### src/rtl/frame_cfg_pkg.sv
// Shared types for the frame-synchronous filter configuration sequencer: state, enable bit map, demo presets.
// Pure declarations, no latency; no flow control involved.
package frame_cfg_pkg;

  typedef enum logic {
    MANUAL = 1'b0,
    DEMO   = 1'b1
  } state_t;

  localparam int EN_CARTOON = 2;
  localparam int EN_GRAY    = 3;
  localparam int EN_GSC     = 4;
  localparam int EN_EDGE    = 5;

  localparam int PRESET_COUNT = 4;

  typedef struct packed {
    logic       en_edge;
    logic       en_gsc;
    logic       en_gray;
    logic       en_cartoon;
    logic [3:0] clr;
    logic [3:0] gauss;
    logic [3:0] edge_gauss;
  } preset_t;

  localparam preset_t PRESET_ROM [PRESET_COUNT] = '{
    '{en_edge: 1'b0, en_gsc: 1'b0, en_gray: 1'b0, en_cartoon: 1'b0, clr: 4'd0, gauss: 4'd0, edge_gauss: 4'd1},
    '{en_edge: 1'b1, en_gsc: 1'b0, en_gray: 1'b0, en_cartoon: 1'b0, clr: 4'd0, gauss: 4'd0, edge_gauss: 4'd2},
    '{en_edge: 1'b1, en_gsc: 1'b0, en_gray: 1'b0, en_cartoon: 1'b1, clr: 4'd0, gauss: 4'd1, edge_gauss: 4'd1},
    '{en_edge: 1'b0, en_gsc: 1'b0, en_gray: 1'b1, en_cartoon: 1'b0, clr: 4'd0, gauss: 4'd3, edge_gauss: 4'd0}
  };

  // Spread the four enable flags onto the 32-bit filter enable word.
  function automatic logic [31:0] build_en(input preset_t cfg);
    logic [31:0] word;
    word             = '0;
    word[EN_EDGE]    = cfg.en_edge;
    word[EN_GSC]     = cfg.en_gsc;
    word[EN_GRAY]    = cfg.en_gray;
    word[EN_CARTOON] = cfg.en_cartoon;
    return word;
  endfunction

endpackage

### src/rtl/key_debounce.sv
// Key debouncer: 2-flop sync, accept level after DEBOUNCE_CYC stable cycles, one-cycle press pulse on 1->0.
// Latency 2 + DEBOUNCE_CYC cycles from raw edge to press; no backpressure, press is fire-and-forget.
module key_debounce #(
  parameter int DEBOUNCE_CYC = 65536
) (
  input  logic clk,
  input  logic rst,
  input  logic key_raw,
  output logic press
);

  localparam int            CW       = $clog2(DEBOUNCE_CYC);
  localparam logic [CW-1:0] CNT_LAST = CW'(DEBOUNCE_CYC - 1);

  logic          sync_q1;
  logic          sync_q2;
  logic          accepted;
  logic [CW-1:0] cnt;

  always_ff @(posedge clk or negedge rst) begin
    if (!rst) begin
      sync_q1  <= 1'b1;
      sync_q2  <= 1'b1;
      accepted <= 1'b1;
      cnt      <= '0;
      press    <= 1'b0;
    end else begin
      sync_q1 <= key_raw;
      sync_q2 <= sync_q1;
      press   <= 1'b0;
      // Any return to the accepted level restarts the stability window.
      if (sync_q2 == accepted) begin
        cnt <= '0;
      end else if (cnt == CNT_LAST) begin
        cnt      <= '0;
        accepted <= sync_q2;
        press    <= accepted;
      end else begin
        cnt <= cnt + 1'b1;
      end
    end
  end

endmodule

### src/rtl/frame_cfg_sequencer.sv
// Frame-boundary filter configuration: debounced brightness/contrast steps, switch config, auto-demo presets.
// All outputs change exactly 1 cycle after frame_start; no backpressure, step pulses are single-cycle.
module frame_cfg_sequencer
  import frame_cfg_pkg::*;
#(
  parameter int DEBOUNCE_CYC = 65536,
  parameter int DEMO_FRAMES  = 120,
  parameter int NUM_PRESETS  = PRESET_COUNT
) (
  input  logic        clk,
  input  logic        rst,
  input  logic        frame_start,
  input  logic [3:0]  KEY,
  input  logic [8:0]  sw,
  output logic [31:0] en,
  output logic [3:0]  clr_sel,
  output logic [3:0]  gauss_sel,
  output logic [3:0]  edge_gauss_sel,
  output logic        binc,
  output logic        bdec,
  output logic        cinc,
  output logic        cdec,
  output logic        demo_active,
  output logic [1:0]  preset_idx
);

  localparam int            FW         = (DEMO_FRAMES > 1) ? $clog2(DEMO_FRAMES) : 1;
  localparam logic [FW-1:0] FRAME_LAST = FW'(DEMO_FRAMES - 1);
  localparam logic [1:0]    IDX_LAST   = 2'(NUM_PRESETS - 1);

  logic [3:0]    press;
  logic [8:0]    sw_q1;
  logic [8:0]    sw_q2;
  state_t        state;
  logic [FW-1:0] frame_cnt;
  logic [3:0]    pend;
  logic [1:0]    idx_adv;
  preset_t       manual_cfg;
  preset_t       cfg_q;

  for (genvar k = 0; k < 4; k++) begin : g_key
    key_debounce #(
      .DEBOUNCE_CYC(DEBOUNCE_CYC)
    ) u_key_debounce (
      .clk    (clk),
      .rst    (rst),
      .key_raw(KEY[k]),
      .press  (press[k])
    );
  end

  always_ff @(posedge clk or negedge rst) begin
    if (!rst) begin
      sw_q1 <= '0;
      sw_q2 <= '0;
    end else begin
      sw_q1 <= sw;
      sw_q2 <= sw_q1;
    end
  end

  always_comb begin
    manual_cfg            = '0;
    manual_cfg.en_edge    = sw_q2[0];
    manual_cfg.en_cartoon = sw_q2[1];
    manual_cfg.en_gray    = sw_q2[2];
    manual_cfg.en_gsc     = sw_q2[3];
    manual_cfg.gauss      = {2'b00, sw_q2[5:4]};
    manual_cfg.clr        = {2'b00, sw_q2[7:6]};
    manual_cfg.edge_gauss = 4'd1;
  end

  assign idx_adv = (preset_idx == IDX_LAST) ? 2'd0 : preset_idx + 2'd1;

  always_ff @(posedge clk or negedge rst) begin
    if (!rst) begin
      state       <= MANUAL;
      frame_cnt   <= '0;
      pend        <= '0;
      cfg_q       <= '0;
      preset_idx  <= '0;
      demo_active <= 1'b0;
      binc        <= 1'b0;
      bdec        <= 1'b0;
      cinc        <= 1'b0;
      cdec        <= 1'b0;
    end else begin
      binc <= 1'b0;
      bdec <= 1'b0;
      cinc <= 1'b0;
      cdec <= 1'b0;

      // A press landing on the boundary cycle is kept for the following frame.
      if (state == DEMO) begin
        pend <= '0;
      end else if (frame_start) begin
        pend <= press;
      end else begin
        pend <= pend | press;
      end

      if (frame_start) begin
        demo_active <= sw_q2[8];
        unique case (state)
          MANUAL: begin
            // Opposing requests for the same control cancel each other.
            binc <= pend[0] & ~pend[1];
            bdec <= pend[1] & ~pend[0];
            cinc <= pend[2] & ~pend[3];
            cdec <= pend[3] & ~pend[2];
            if (sw_q2[8]) begin
              state      <= DEMO;
              frame_cnt  <= '0;
              preset_idx <= '0;
              cfg_q      <= PRESET_ROM[0];
            end else begin
              cfg_q <= manual_cfg;
            end
          end
          DEMO: begin
            if (!sw_q2[8]) begin
              state      <= MANUAL;
              frame_cnt  <= '0;
              preset_idx <= '0;
              cfg_q      <= manual_cfg;
            end else if (frame_cnt == FRAME_LAST) begin
              frame_cnt  <= '0;
              preset_idx <= idx_adv;
              cfg_q      <= PRESET_ROM[idx_adv];
            end else begin
              frame_cnt <= frame_cnt + 1'b1;
              cfg_q     <= PRESET_ROM[preset_idx];
            end
          end
          default: state <= MANUAL;
        endcase
      end
    end
  end

  assign en             = build_en(cfg_q);
  assign clr_sel        = cfg_q.clr;
  assign gauss_sel      = cfg_q.gauss;
  assign edge_gauss_sel = cfg_q.edge_gauss;

endmodule

### config.mk
export PLATFORM = asap7
export DESIGN_NAME = frame_cfg_sequencer
export DESIGN_NICKNAME = d
export VERILOG_FILES = /design/src/rtl/frame_cfg_pkg.sv /design/src/rtl/key_debounce.sv /design/src/rtl/frame_cfg_sequencer.sv
export SDC_FILE = /design/constraint.sdc
export NUM_CORES = 1
export LEC_CHECK = 0
export BUFFER_PORTS_ARGS = -buffer_cell BUFx4_ASAP7_75t_R
export CORE_MARGIN = 1.5
export CORE_UTILIZATION = 35
export CORNER = WC
export DETAILED_ROUTE_END_ITERATION = 12
export GPL_ROUTABILITY_DRIVEN = 0
export PLACE_DENSITY = 0.54
export SYNTH_ARGS = -nofsm -noshare
export SYNTH_HDL_FRONTEND = slang
export SYNTH_HIERARCHICAL = 1
export SYNTH_MINIMUM_KEEP_SIZE = 0
export SYNTH_SLANG_ARGS = --single-unit
### constraint.sdc
# times in ps, capacitances in fF
create_clock -name clk -period 390 [get_ports clk]
set_input_delay 19.5 -clock clk [delete_from_list [all_inputs] [get_ports clk]]
set_output_delay 19.5 -clock clk [all_outputs]
set_load 5 [all_outputs]
==> impl_metrics.ini, run 1 <==
[global_route]
grt_pass1_vias = 5341
grt_start_max_net_pins = 68
grt_pass1_wl_mm = 2.48
grt-ovfl-total = 0
track_usage_pct = 5.36

[sta]
fin_skew_ps = 7.82
hold_slack_ps = 13.6
setup_ws_ps = -1.53
fin_crit_sh_pct = 100
min_period_ps = 392
rsz0062_at_grt = true
max_freq_mhz = 2550
worstMarginPinSlew_ps = 144
setup_violations = 3
drv_slew = 0
hold_viol = 0
slew_headroom_pct = 54.9
setup_tns_ps = -2.94

[power_and_ir_drop]
switchingPower_mw = 0.174
clockPowerShare_pct = 52.5
p_per_area_nw_per_um2 = 5610
seqPwrFrac_pct = 33.9
vdd_drop_max_mv = 2.16
leakagePower_nw = 1080
intPower_mw = 0.432
combPwrFrac_pct = 13.6
swShare_pct = 28.7

[worst_hold_path]
hold_class = in2reg

[setup_path]
end_kind = flip-flop
start_kind = flip-flop
crit_arrival_ps = 480
critical_path.max_stage_delay_ps = 95
cp_top_family = simple AND/OR/NAND/NOR gates
path_buf_inv = 0
worst_path_max_delay_cell = DFFASRHQNx1
cp_max_fo = 5
crit_type = reg2reg
path_cells = OR5x1, OR4x2, XOR2x2, AND2x2
required_ps = 478

[synthesis]
synth-xor-area-share_pct = 3.53
syn_avg_cell_area_sq_um = 0.161
synth-simple-area-share_pct = 20.4
yosysTopAreaCell = DFFASRHQNx1
syn_area_sq_um = 86.2
async_reset_ff_share_pct = 100
synth_cell_types = 37
ys_seq_area_share_pct = 55.4
yosysWarnings = 36
synth_most_common_cell = DFFASRHQNx1
yosys.area_share.adder_pct = 0
yosys_most_used_dff = DFFASRHQNx1
synth_comb_area_leader = simple AND/OR/NAND/NOR gates
synth_compound_area_share_pct = 10.8
yosys-top-cells-count = DFFASRHQNx1, BUFx2, INVx1, AND3x1, OAI21x1
ys_ff_latch = 126
synthCells = 534
netlist.area_leader.share_pct = 55.4
synthTopCellsByArea = DFFASRHQNx1, BUFx2, OAI21x1

[floorplanning]
core-area_sq_um = 241
initial_core_util_pct = 35.8
rows = 57
dieArea_sq_um = 350
ios = 67
die_w_um = 18.7
dieHeight_um = 18.7

[final_layout]
synthToLayoutAreaGrowth_pct = 25.6
regArea_sq_um = 47.8
multi_input_area_sq_um = 30.1
utilization_pct = 44.9
drive_above_1_share_pct = 35.8
fin_area_sq_um = 108
diodes = 0
nets = 808
fillCellCount = 1175

[drt]
drt-vias-per-instance = 6.01
via_count = 5513
drt_iter0_drc = 98
drt_wl_total_mm = 1.47
routedWlPerCell_um = 1.60
drtPass1Iterations = 4
drcViolationCount = 0
postRouteAntennaNets = 0

[clock_tree]
clockBufferDepth = 2
cts_tree = built
cts_num_sinks = 126
clkLatencyLatePin_ps = 123
cts.reportedPaths.clkPinSlew_ps = 22
numCtsBuffers = 17
clock-root-buffer = BUFx4
htree_num_levels = 4

[run_status]
violations = negative setup slack
outcome = finished, violations left

[job]
drv_cap = 0

[placement]
dpl.hpwl_mm = 1.04
port-buffer-count = 32
post-place-ws_ps = -2.80
dpl_cell_area_sq_um = 98.0
-- final timing paths --
check	startpoint	end	slack (ps)	cells past startpoint
worst min-delay path	KEY[0]	g_key[0].u_key_debounce/sync_q1$_DFF_PN1_	14	5
worst min register to register	g_key[1].u_key_debounce/sync_q1$_DFF_PN1_	g_key[1].u_key_debounce/sync_q2$_DFF_PN1_	62	1
worst max register to register	g_key[1].u_key_debounce/cnt[0]$_DFF_PN0_	g_key[1].u_key_debounce/cnt[11]$_DFF_PN0_	-2	4
max in group asynchronous	rst	g_key[2].u_key_debounce/accepted$_DFFE_PN1P_	245	6
min in group asynchronous	rst	frame_cnt[5]$_DFFE_PN0P_	25	6
worst max-delay path	g_key[1].u_key_debounce/cnt[0]$_DFF_PN0_	g_key[1].u_key_debounce/cnt[11]$_DFF_PN0_	-2	4
-- flip-flops by register name (all words and copies together), names as in the netlist, 4 cells and up --
signal	count
g_key.u_key_debounce/cnt	64
sw_q1	9
sw_q2	9
frame_cnt	7
en	4
g_key.u_key_debounce/accepted	4
g_key.u_key_debounce/press	4
g_key.u_key_debounce/sync_q1	4
g_key.u_key_debounce/sync_q2	4
pend	4
-- tightest hold or removal path, delay by kind of cell --
family	cells	cell delay, ps
buffers and inverters	5	140
-- timing repair --
action / 4_1_cts / 5_1_grt
gates cloned: 0 / 0
hold buffers: 59 / 1
setup endpoints to repair: 10 / 15
setup buffers: 0 / 6
hold endpoints to repair: 94 / 30
pin swaps: 1 / 10
-- cell usage in the layout (no fill, tap or decap), types with 6 or more instances in the layout --
cell type / n
DFFASRHQNx1: 126
TIEHIx1: 126
BUFx2: 116
INVx1: 48
AND3x1: 35
OAI21x1: 35
TIELOx1: 34
BUFx4: 32
OR3x1: 29
AND2x2: 26
NAND2x1: 20
BUFx10: 19
XOR2x2: 17
OR2x2: 16
OA211x2: 14
NOR3x1: 10
AOI21x1: 10
AO21x1: 9
OR4x1: 9
OR5x2: 6
OR4x2: 6
-- power groups by stage --
stage / combinational (mW) / sequential [mW] / clock, mW
after floorplan: 0.0562 / 0.213 / 0
after global placement: 0.0731 / 0.210 / 0
after detailed placement: 0.0738 / 0.211 / 0
after CTS: 0.0818 / 0.206 / 0.324
after global routing: 0.0872 / 0.207 / 0.335
final: 0.0824 / 0.206 / 0.319
-- layout make-up --
| type | count | share of cell area [%] |
|---|---|---|
| clock buffer | 24 | 4.32 |
| tie | 160 | 6.46 |
| multi-input combinational | 281 | 27.8 |
| tap | 114 | 3.07 |
| timing repair buffer | 156 | 11.7 |
| inverter | 50 | 2.05 |
| sequential | 126 | 44.1 |
| clock inverter | 7 | 0.539 |
-- metal layers --
metal | wire (um) | vias to the layer above | track usage, %
M7 | 0 | - | 0
M6 | 0 | 0 | 0
M5 | 32 | 0 | 1.43
M4 | 101 | 36 | 1.90
M3 | 725 | 229 | 10.7
M2 | 611 | 3136 | 12.2
M1 | - | 2112 | -
-- cells by family after synthesis --
kind of cell	Yosys count
flip-flops	126
AND/OR/NAND/NOR	182
XOR/XNOR	19
buffers and inverters	121
other	6
AO/OA/AOI/OAI	80
-- metrics by stage --
stage,cells,power [mW]
after floorplan,688,0.269
after global placement,821,0.284
after detailed placement,821,0.284
after global routing,918,0.629
final,918,0.608
after CTS,911,0.612
(Power assumes the default switching activity.)
==> run 2, diff against run 1 <==
--- a/config.mk
+++ b/config.mk
@@ -5,13 +5,13 @@
 export SDC_FILE = /design/constraint.sdc
 export NUM_CORES = 1
 export LEC_CHECK = 0
-export BUFFER_PORTS_ARGS = -buffer_cell BUFx4_ASAP7_75t_R
 export CORE_MARGIN = 1.5
 export CORE_UTILIZATION = 35
 export CORNER = WC
 export DETAILED_ROUTE_END_ITERATION = 12
+export DONT_BUFFER_PORTS = 1
 export GPL_ROUTABILITY_DRIVEN = 0
-export PLACE_DENSITY = 0.54
+export PLACE_DENSITY = 0.51
 export SYNTH_ARGS = -nofsm -noshare
 export SYNTH_HDL_FRONTEND = slang
 export SYNTH_HIERARCHICAL = 1
==> impl_metrics.ini, run 2 (same netlist as run 1, synthesis figures left out) <==
[final_layout]
nets = 809
synthToLayoutAreaGrowth_pct = 25.0
diodes = 0
fillCellCount = 1208
final_common_cell = BUFx2
drive_above_1_share_pct = 36.0
reg.largest.list = g_key.u_key_debounce/cnt x64, sw_q1 x9, sw_q2 x9
final_cell_mix = BUFx2, DFFASRHQNx1, TIEHIx1
instances_no_fill = 919
top_register = g_key.u_key_debounce/cnt
largest_reg_flops = 64

[clock_tree]
numCtsBuffers = 17
clkLatencyLatePin_ps = 122
clock-root-buffer = BUFx4
clockBufferDepth = 2
cts_tree = built
htree_num_levels = 4
cts.reportedPaths.clkPinSlew_ps = 21
cts_num_sinks = 126

[drt]
drt_iter0_drc = 142
drt-vias-per-instance = 6.03
drtPass1Iterations = 4
routedWlPerCell_um = 1.66
drcViolationCount = 0
drt_wl_total_mm = 1.53
via_count = 5538
postRouteAntennaNets = 0

[power_and_ir_drop]
p_per_area_nw_per_um2 = 5720
leakagePower_nw = 1050
vdd_drop_max_mv = 2.75

[job]
drv_cap = 0

[run_status]
violations = negative setup slack
outcome = finished, violations left

[worst_hold_path]
hold_depth = 5
holdPathEnd = sw_q1[1]$_DFF_PN0_
worstHoldStart = sw[1]
hold_class = in2reg

[setup_path]
end_kind = flip-flop
crit_type = reg2reg
start_kind = flip-flop
cp_max_fo = 5
cp_top_family = simple AND/OR/NAND/NOR gates
path_cells = OR5x1, OR4x2, XOR2x2, AND2x2
r2r_end = g_key[0].u_key_debounce/cnt[11]$_DFF_PN0_
r2r_slack_ps = -4
worstReg2RegStart = g_key[0].u_key_debounce/cnt[0]$_DFF_PN0_
required_ps = 478
ff2ff_path_depth = 4
crit_cells = 4
critical_path.max_stage_delay_ps = 93
worst_path_max_delay_cell = DFFASRHQNx1
crit_arrival_ps = 482
path_buf_inv = 0

[placement]
dpl.cell_count = 793
port-buffer-count = 0
dpl.hpwl_mm = 1.00
post-place-ws_ps = -0.549

[global_route]
grt-ovfl-total = 0
grt_start_max_net_pins = 115
grt_pass1_vias = 5239
grt_pass1_wl_mm = 2.48
track_usage_pct = 5.46

[sta]
setup_tns_ps = -7.16
min_period_ps = 394
setup_ws_ps = -4.01
worstMarginPinSlew_ps = 254
drv_slew = 0
fin_crit_sh_pct = 101
slew_headroom_pct = 20.6
hold_viol = 0
setup_violations = 2
max_freq_mhz = 2540
rsz0062_at_grt = true
fin_skew_ps = 7.89

[floorplanning]
die_w_um = 18.7
dieArea_sq_um = 350
core-area_sq_um = 241
initial_core_util_pct = 35.8
ios = 67
rows = 57
dieHeight_um = 18.7
## run 2: changes by cell type in the layout (fill, tap and decap cells not counted)
cell / previous run / this run
BUFx8: 5 / 7
BUFx4: 32 / 1
OR3x1: 29 / 28
BUFx10: 19 / 20
INVx3: 2 / 1
BUFx5: 1 / 0
OR3x2: 3 / 4
INVx4: 5 / 1
BUFx3: 5 / 4
BUFx6f: 2 / 3
BUFx2: 116 / 151
## run 2: worst max-delay path by stage
stage	startpoint	end	slack [ps]
final	g_key[0].u_key_debounce/cnt[0]$_DFF_PN0_	g_key[0].u_key_debounce/cnt[11]$_DFF_PN0_	-4
after global placement	g_key[2].u_key_debounce/cnt[4]$_DFF_PN0_	g_key[2].u_key_debounce/accepted$_DFFE_PN1P_	5
after floorplan	g_key[1].u_key_debounce/cnt[0]$_DFF_PN0_	g_key[1].u_key_debounce/cnt[12]$_DFF_PN0_	-25
after detailed placement	g_key[3].u_key_debounce/cnt[2]$_DFF_PN0_	g_key[3].u_key_debounce/cnt[14]$_DFF_PN0_	-0.5
after global routing	g_key[0].u_key_debounce/cnt[0]$_DFF_PN0_	g_key[0].u_key_debounce/cnt[11]$_DFF_PN0_	-9
after CTS	g_key[2].u_key_debounce/cnt[4]$_DFF_PN0_	g_key[2].u_key_debounce/cnt[11]$_DFF_PN0_	-0.4
## run 2: report_power, final
part | switching, mW | internal, mW
clock | 0.114 | 0.216
combinational | 0.0502 | 0.0292
sequential | 0.00507 | 0.201
## run 2: stage by stage
step                      hold WS, ps  util [%]  area (sq um)  power, mW
after global placement          -2.63      39.4          95.0      0.270
final                            6.28      44.7           108      0.616
after detailed placement        -4.83      39.4          95.0      0.271
after floorplan                 -23.3         -          93.1      0.269
after CTS                        2.39      44.4           107      0.621
after global routing             1.30      44.7           108      0.638
## run 2: cell type report
cell class / count / area, sq um / share of cell area [%]
sequential: 126 / 47.8 / 44.3
multi-input combinational: 281 / 30.1 / 27.9
timing repair buffer: 157 / 11.9 / 11.1
tie: 160 / 7.00 / 6.50
clock buffer: 29 / 5.28 / 4.90
tap: 114 / 3.32 / 3.09
inverter: 50 / 2.22 / 2.06
clock inverter: 2 / 0.160 / 0.149
## run 2: worst min-delay path: stages
cell and delay, ps:
BUFx2 23, BUFx2 26, BUFx2 26, BUFx2 27
BUFx2 28
## run 2: timing repair
action                                 CTS  global route
setup endpoints to repair                4            20
endpoints found under the hold margin  164             0
hold buffers                            88             0
setup buffers                            0             7
pin swaps                                0             7
## run 2: metal layers
metal | wire length, um | global-route usage (%)
M5 | 28 | 1.40
M6 | 0 | 0
M3 | 735 | 10.7
M2 | 652 | 12.6
M4 | 113 | 2.08
M7 | 0 | 0
==> run 3, diff against run 2 <==
--- a/config.mk
+++ b/config.mk
@@ -6,12 +6,12 @@
 export NUM_CORES = 1
 export LEC_CHECK = 0
 export CORE_MARGIN = 1.5
-export CORE_UTILIZATION = 35
+export CORE_UTILIZATION = 30
 export CORNER = WC
 export DETAILED_ROUTE_END_ITERATION = 12
 export DONT_BUFFER_PORTS = 1
 export GPL_ROUTABILITY_DRIVEN = 0
-export PLACE_DENSITY = 0.51
+export PLACE_DENSITY = 0.46
 export SYNTH_ARGS = -nofsm -noshare
 export SYNTH_HDL_FRONTEND = slang
 export SYNTH_HIERARCHICAL = 1
==> impl_metrics.ini, run 3 (same netlist as run 1, synthesis figures left out) <==
[global_route]
grtUsagem3_pct = 9.43
busiest_layer = M2
grt_use_m2_pct = 11.5
grt_pass1_wl_mm = 2.61
grtUsagem4_pct = 1.56
grt_pass1_vias = 5335
grt_start_max_net_pins = 115
grt-ovfl-total = 0
track_usage_pct = 4.94

[final_layout]
synthToLayoutAreaGrowth_pct = 25.5
reg.largest.list = g_key.u_key_debounce/cnt x64, sw_q1 x9, sw_q2 x9
top_register = g_key.u_key_debounce/cnt
utilization_pct = 38.2
fillCellCount = 1414
fin_area_sq_um = 108
multi_input_area_sq_um = 30.1
final_common_cell = BUFx2
diodes = 0
largest_reg_flops = 64
regArea_sq_um = 47.8
nets = 818
drive_above_1_share_pct = 36.7
final_cell_mix = BUFx2, DFFASRHQNx1, TIEHIx1

[placement]
dpl_cell_area_sq_um = 95.3
port-buffer-count = 0
post-place-ws_ps = -4.17
dpl.hpwl_mm = 1.04

[drt]
wl_m2_um = 672
drt-vias-per-instance = 5.90
dr_wl_m4_um = 88
drcViolationCount = 0
wl_m3_um = 761
drt_iter0_drc = 153
via_count = 5538
drt_wl_total_mm = 1.57
routedWlPerCell_um = 1.67
postRouteAntennaNets = 0
drtPass1Iterations = 4

[power_and_ir_drop]
power_mw = 0.592
leakagePower_nw = 1050
p_per_area_nw_per_um2 = 5480
vdd_drop_max_mv = 2.55

[run_status]
outcome = finished, violations left
violations = negative setup slack

[sta]
max_freq_mhz = 2530
rsz0062_at_grt = true
drv_slew = 0
setup_violations = 4
fin_crit_sh_pct = 101
min_period_ps = 395
setup_ws_ps = -4.62
fin_skew_ps = 7.99
worstMarginPinSlew_ps = 235
setup_tns_ps = -13.5
slew_headroom_pct = 26.5
hold_viol = 0

[setup_path]
crit_arrival_ps = 484
r2r_slack_ps = -5
worst_path_max_delay_cell = DFFASRHQNx1
start_kind = flip-flop
critical_path.max_stage_delay_ps = 93
crit_type = reg2reg
required_ps = 479
end_kind = flip-flop
r2r_end = g_key[0].u_key_debounce/cnt[11]$_DFF_PN0_
cp_top_family = simple AND/OR/NAND/NOR gates
path_cells = OR5x1, OR4x2, XOR2x2, AND2x2
worstReg2RegStart = g_key[0].u_key_debounce/cnt[0]$_DFF_PN0_
path_buf_inv = 0
critPathCapture = g_key[0].u_key_debounce/cnt[11]$_DFF_PN0_
ff2ff_path_depth = 4
crit_cells = 4
crit_start = g_key[0].u_key_debounce/cnt[0]$_DFF_PN0_
cp_max_fo = 5

[clock_tree]
cts.reportedPaths.clkPinSlew_ps = 22
clkLatencyLatePin_ps = 124
cts_tree = built
htree_num_levels = 4
clockBufferDepth = 2
clock-root-buffer = BUFx4
cts_num_sinks = 126
numCtsBuffers = 17

[floorplanning]
ios = 67
dieHeight_um = 20.0
initial_core_util_pct = 30.5
core-area_sq_um = 283
die_w_um = 20.0
dieArea_sq_um = 398
rows = 62

[worst_hold_path]
hold_class = in2reg

[job]
drv_cap = 0
==> run 3: changes by cell type in the layout (fill, tap and decap cells not counted) <==
| cell | previous run | this run |
|---|---|---|
| BUFx10 | 20 | 19 |
| BUFx2 | 151 | 157 |
| BUFx3 | 4 | 7 |
| BUFx6f | 3 | 2 |
| BUFx8 | 7 | 3 |
| INVx3 | 1 | 5 |
| INVx5 | 0 | 2 |
==> run 3: where the power goes <==
group | total, mW | internal [mW] | leakage [nW] | switching, mW
logic | 0.0802 | 0.0293 | 699 | 0.0503
clock network | 0.306 | 0.184 | 97.7 | 0.121
registers | 0.206 | 0.201 | 253 | 0.00516
==> run 3: area by class of cell <==
| type | count | share of cell area [%] |
|---|---|---|
| Tie cell | 160 | 6.47 |
| Multi-Input combinational cell | 281 | 27.8 |
| Sequential cell | 126 | 44.2 |
| Tap cell | 124 | 3.34 |
| Inverter | 50 | 2.05 |
| Clock inverter | 8 | 0.606 |
| Clock buffer | 23 | 3.98 |
| Timing Repair Buffer | 166 | 11.6 |
==> run 3: worst reg2reg max path: stages (launching register included) <==
cell	delay [ps]
DFFASRHQNx1	93
OR5x1	91
OR4x2	90
XOR2x2	58
AND2x2	28
==> run 3: worst min path at each step <==
stage / slack [ps] / cells after the start / start / endpoint
after global placement: -4 / 0 / rst / frame_cnt[5]$_DFFE_PN0P_
after CTS: 11 / 5 / frame_start / gauss_sel[1]$_DFFE_PN0P_
after global routing: 13 / 5 / frame_start / gauss_sel[1]$_DFFE_PN0P_
final: 15 / 5 / frame_start / gauss_sel[1]$_DFFE_PN0P_
after floorplan: -23 / 0 / rst / g_key[0].u_key_debounce/accepted$_DFFE_PN1P_
after detailed placement: -5 / 0 / rst / frame_cnt[4]$_DFFE_PN0P_
==> run 3: metrics by stage <==
step	cells	hold WS [ps]
final	938	15.5
after global routing	938	13.1
after CTS	925	10.7
after detailed placement	805	-4.56
after global placement	805	-4.10
after floorplan	688	-23.3
==> run 3: per-layer routing <==
layer	vias up	share of wire, %
M7	-	0
M6	0	0
M5	0	2.9
M4	39	5.6
M3	205	49
M2	3162	43
M1	2132	-
==> run 3: repair_timing <==
action | in CTS | in global routing
pin swaps | 2 | 12
setup buffers | 0 | 13
hold buffers | 89 | 0
endpoints found under the setup margin | 14 | 20
hold endpoints to repair | 164 | 0
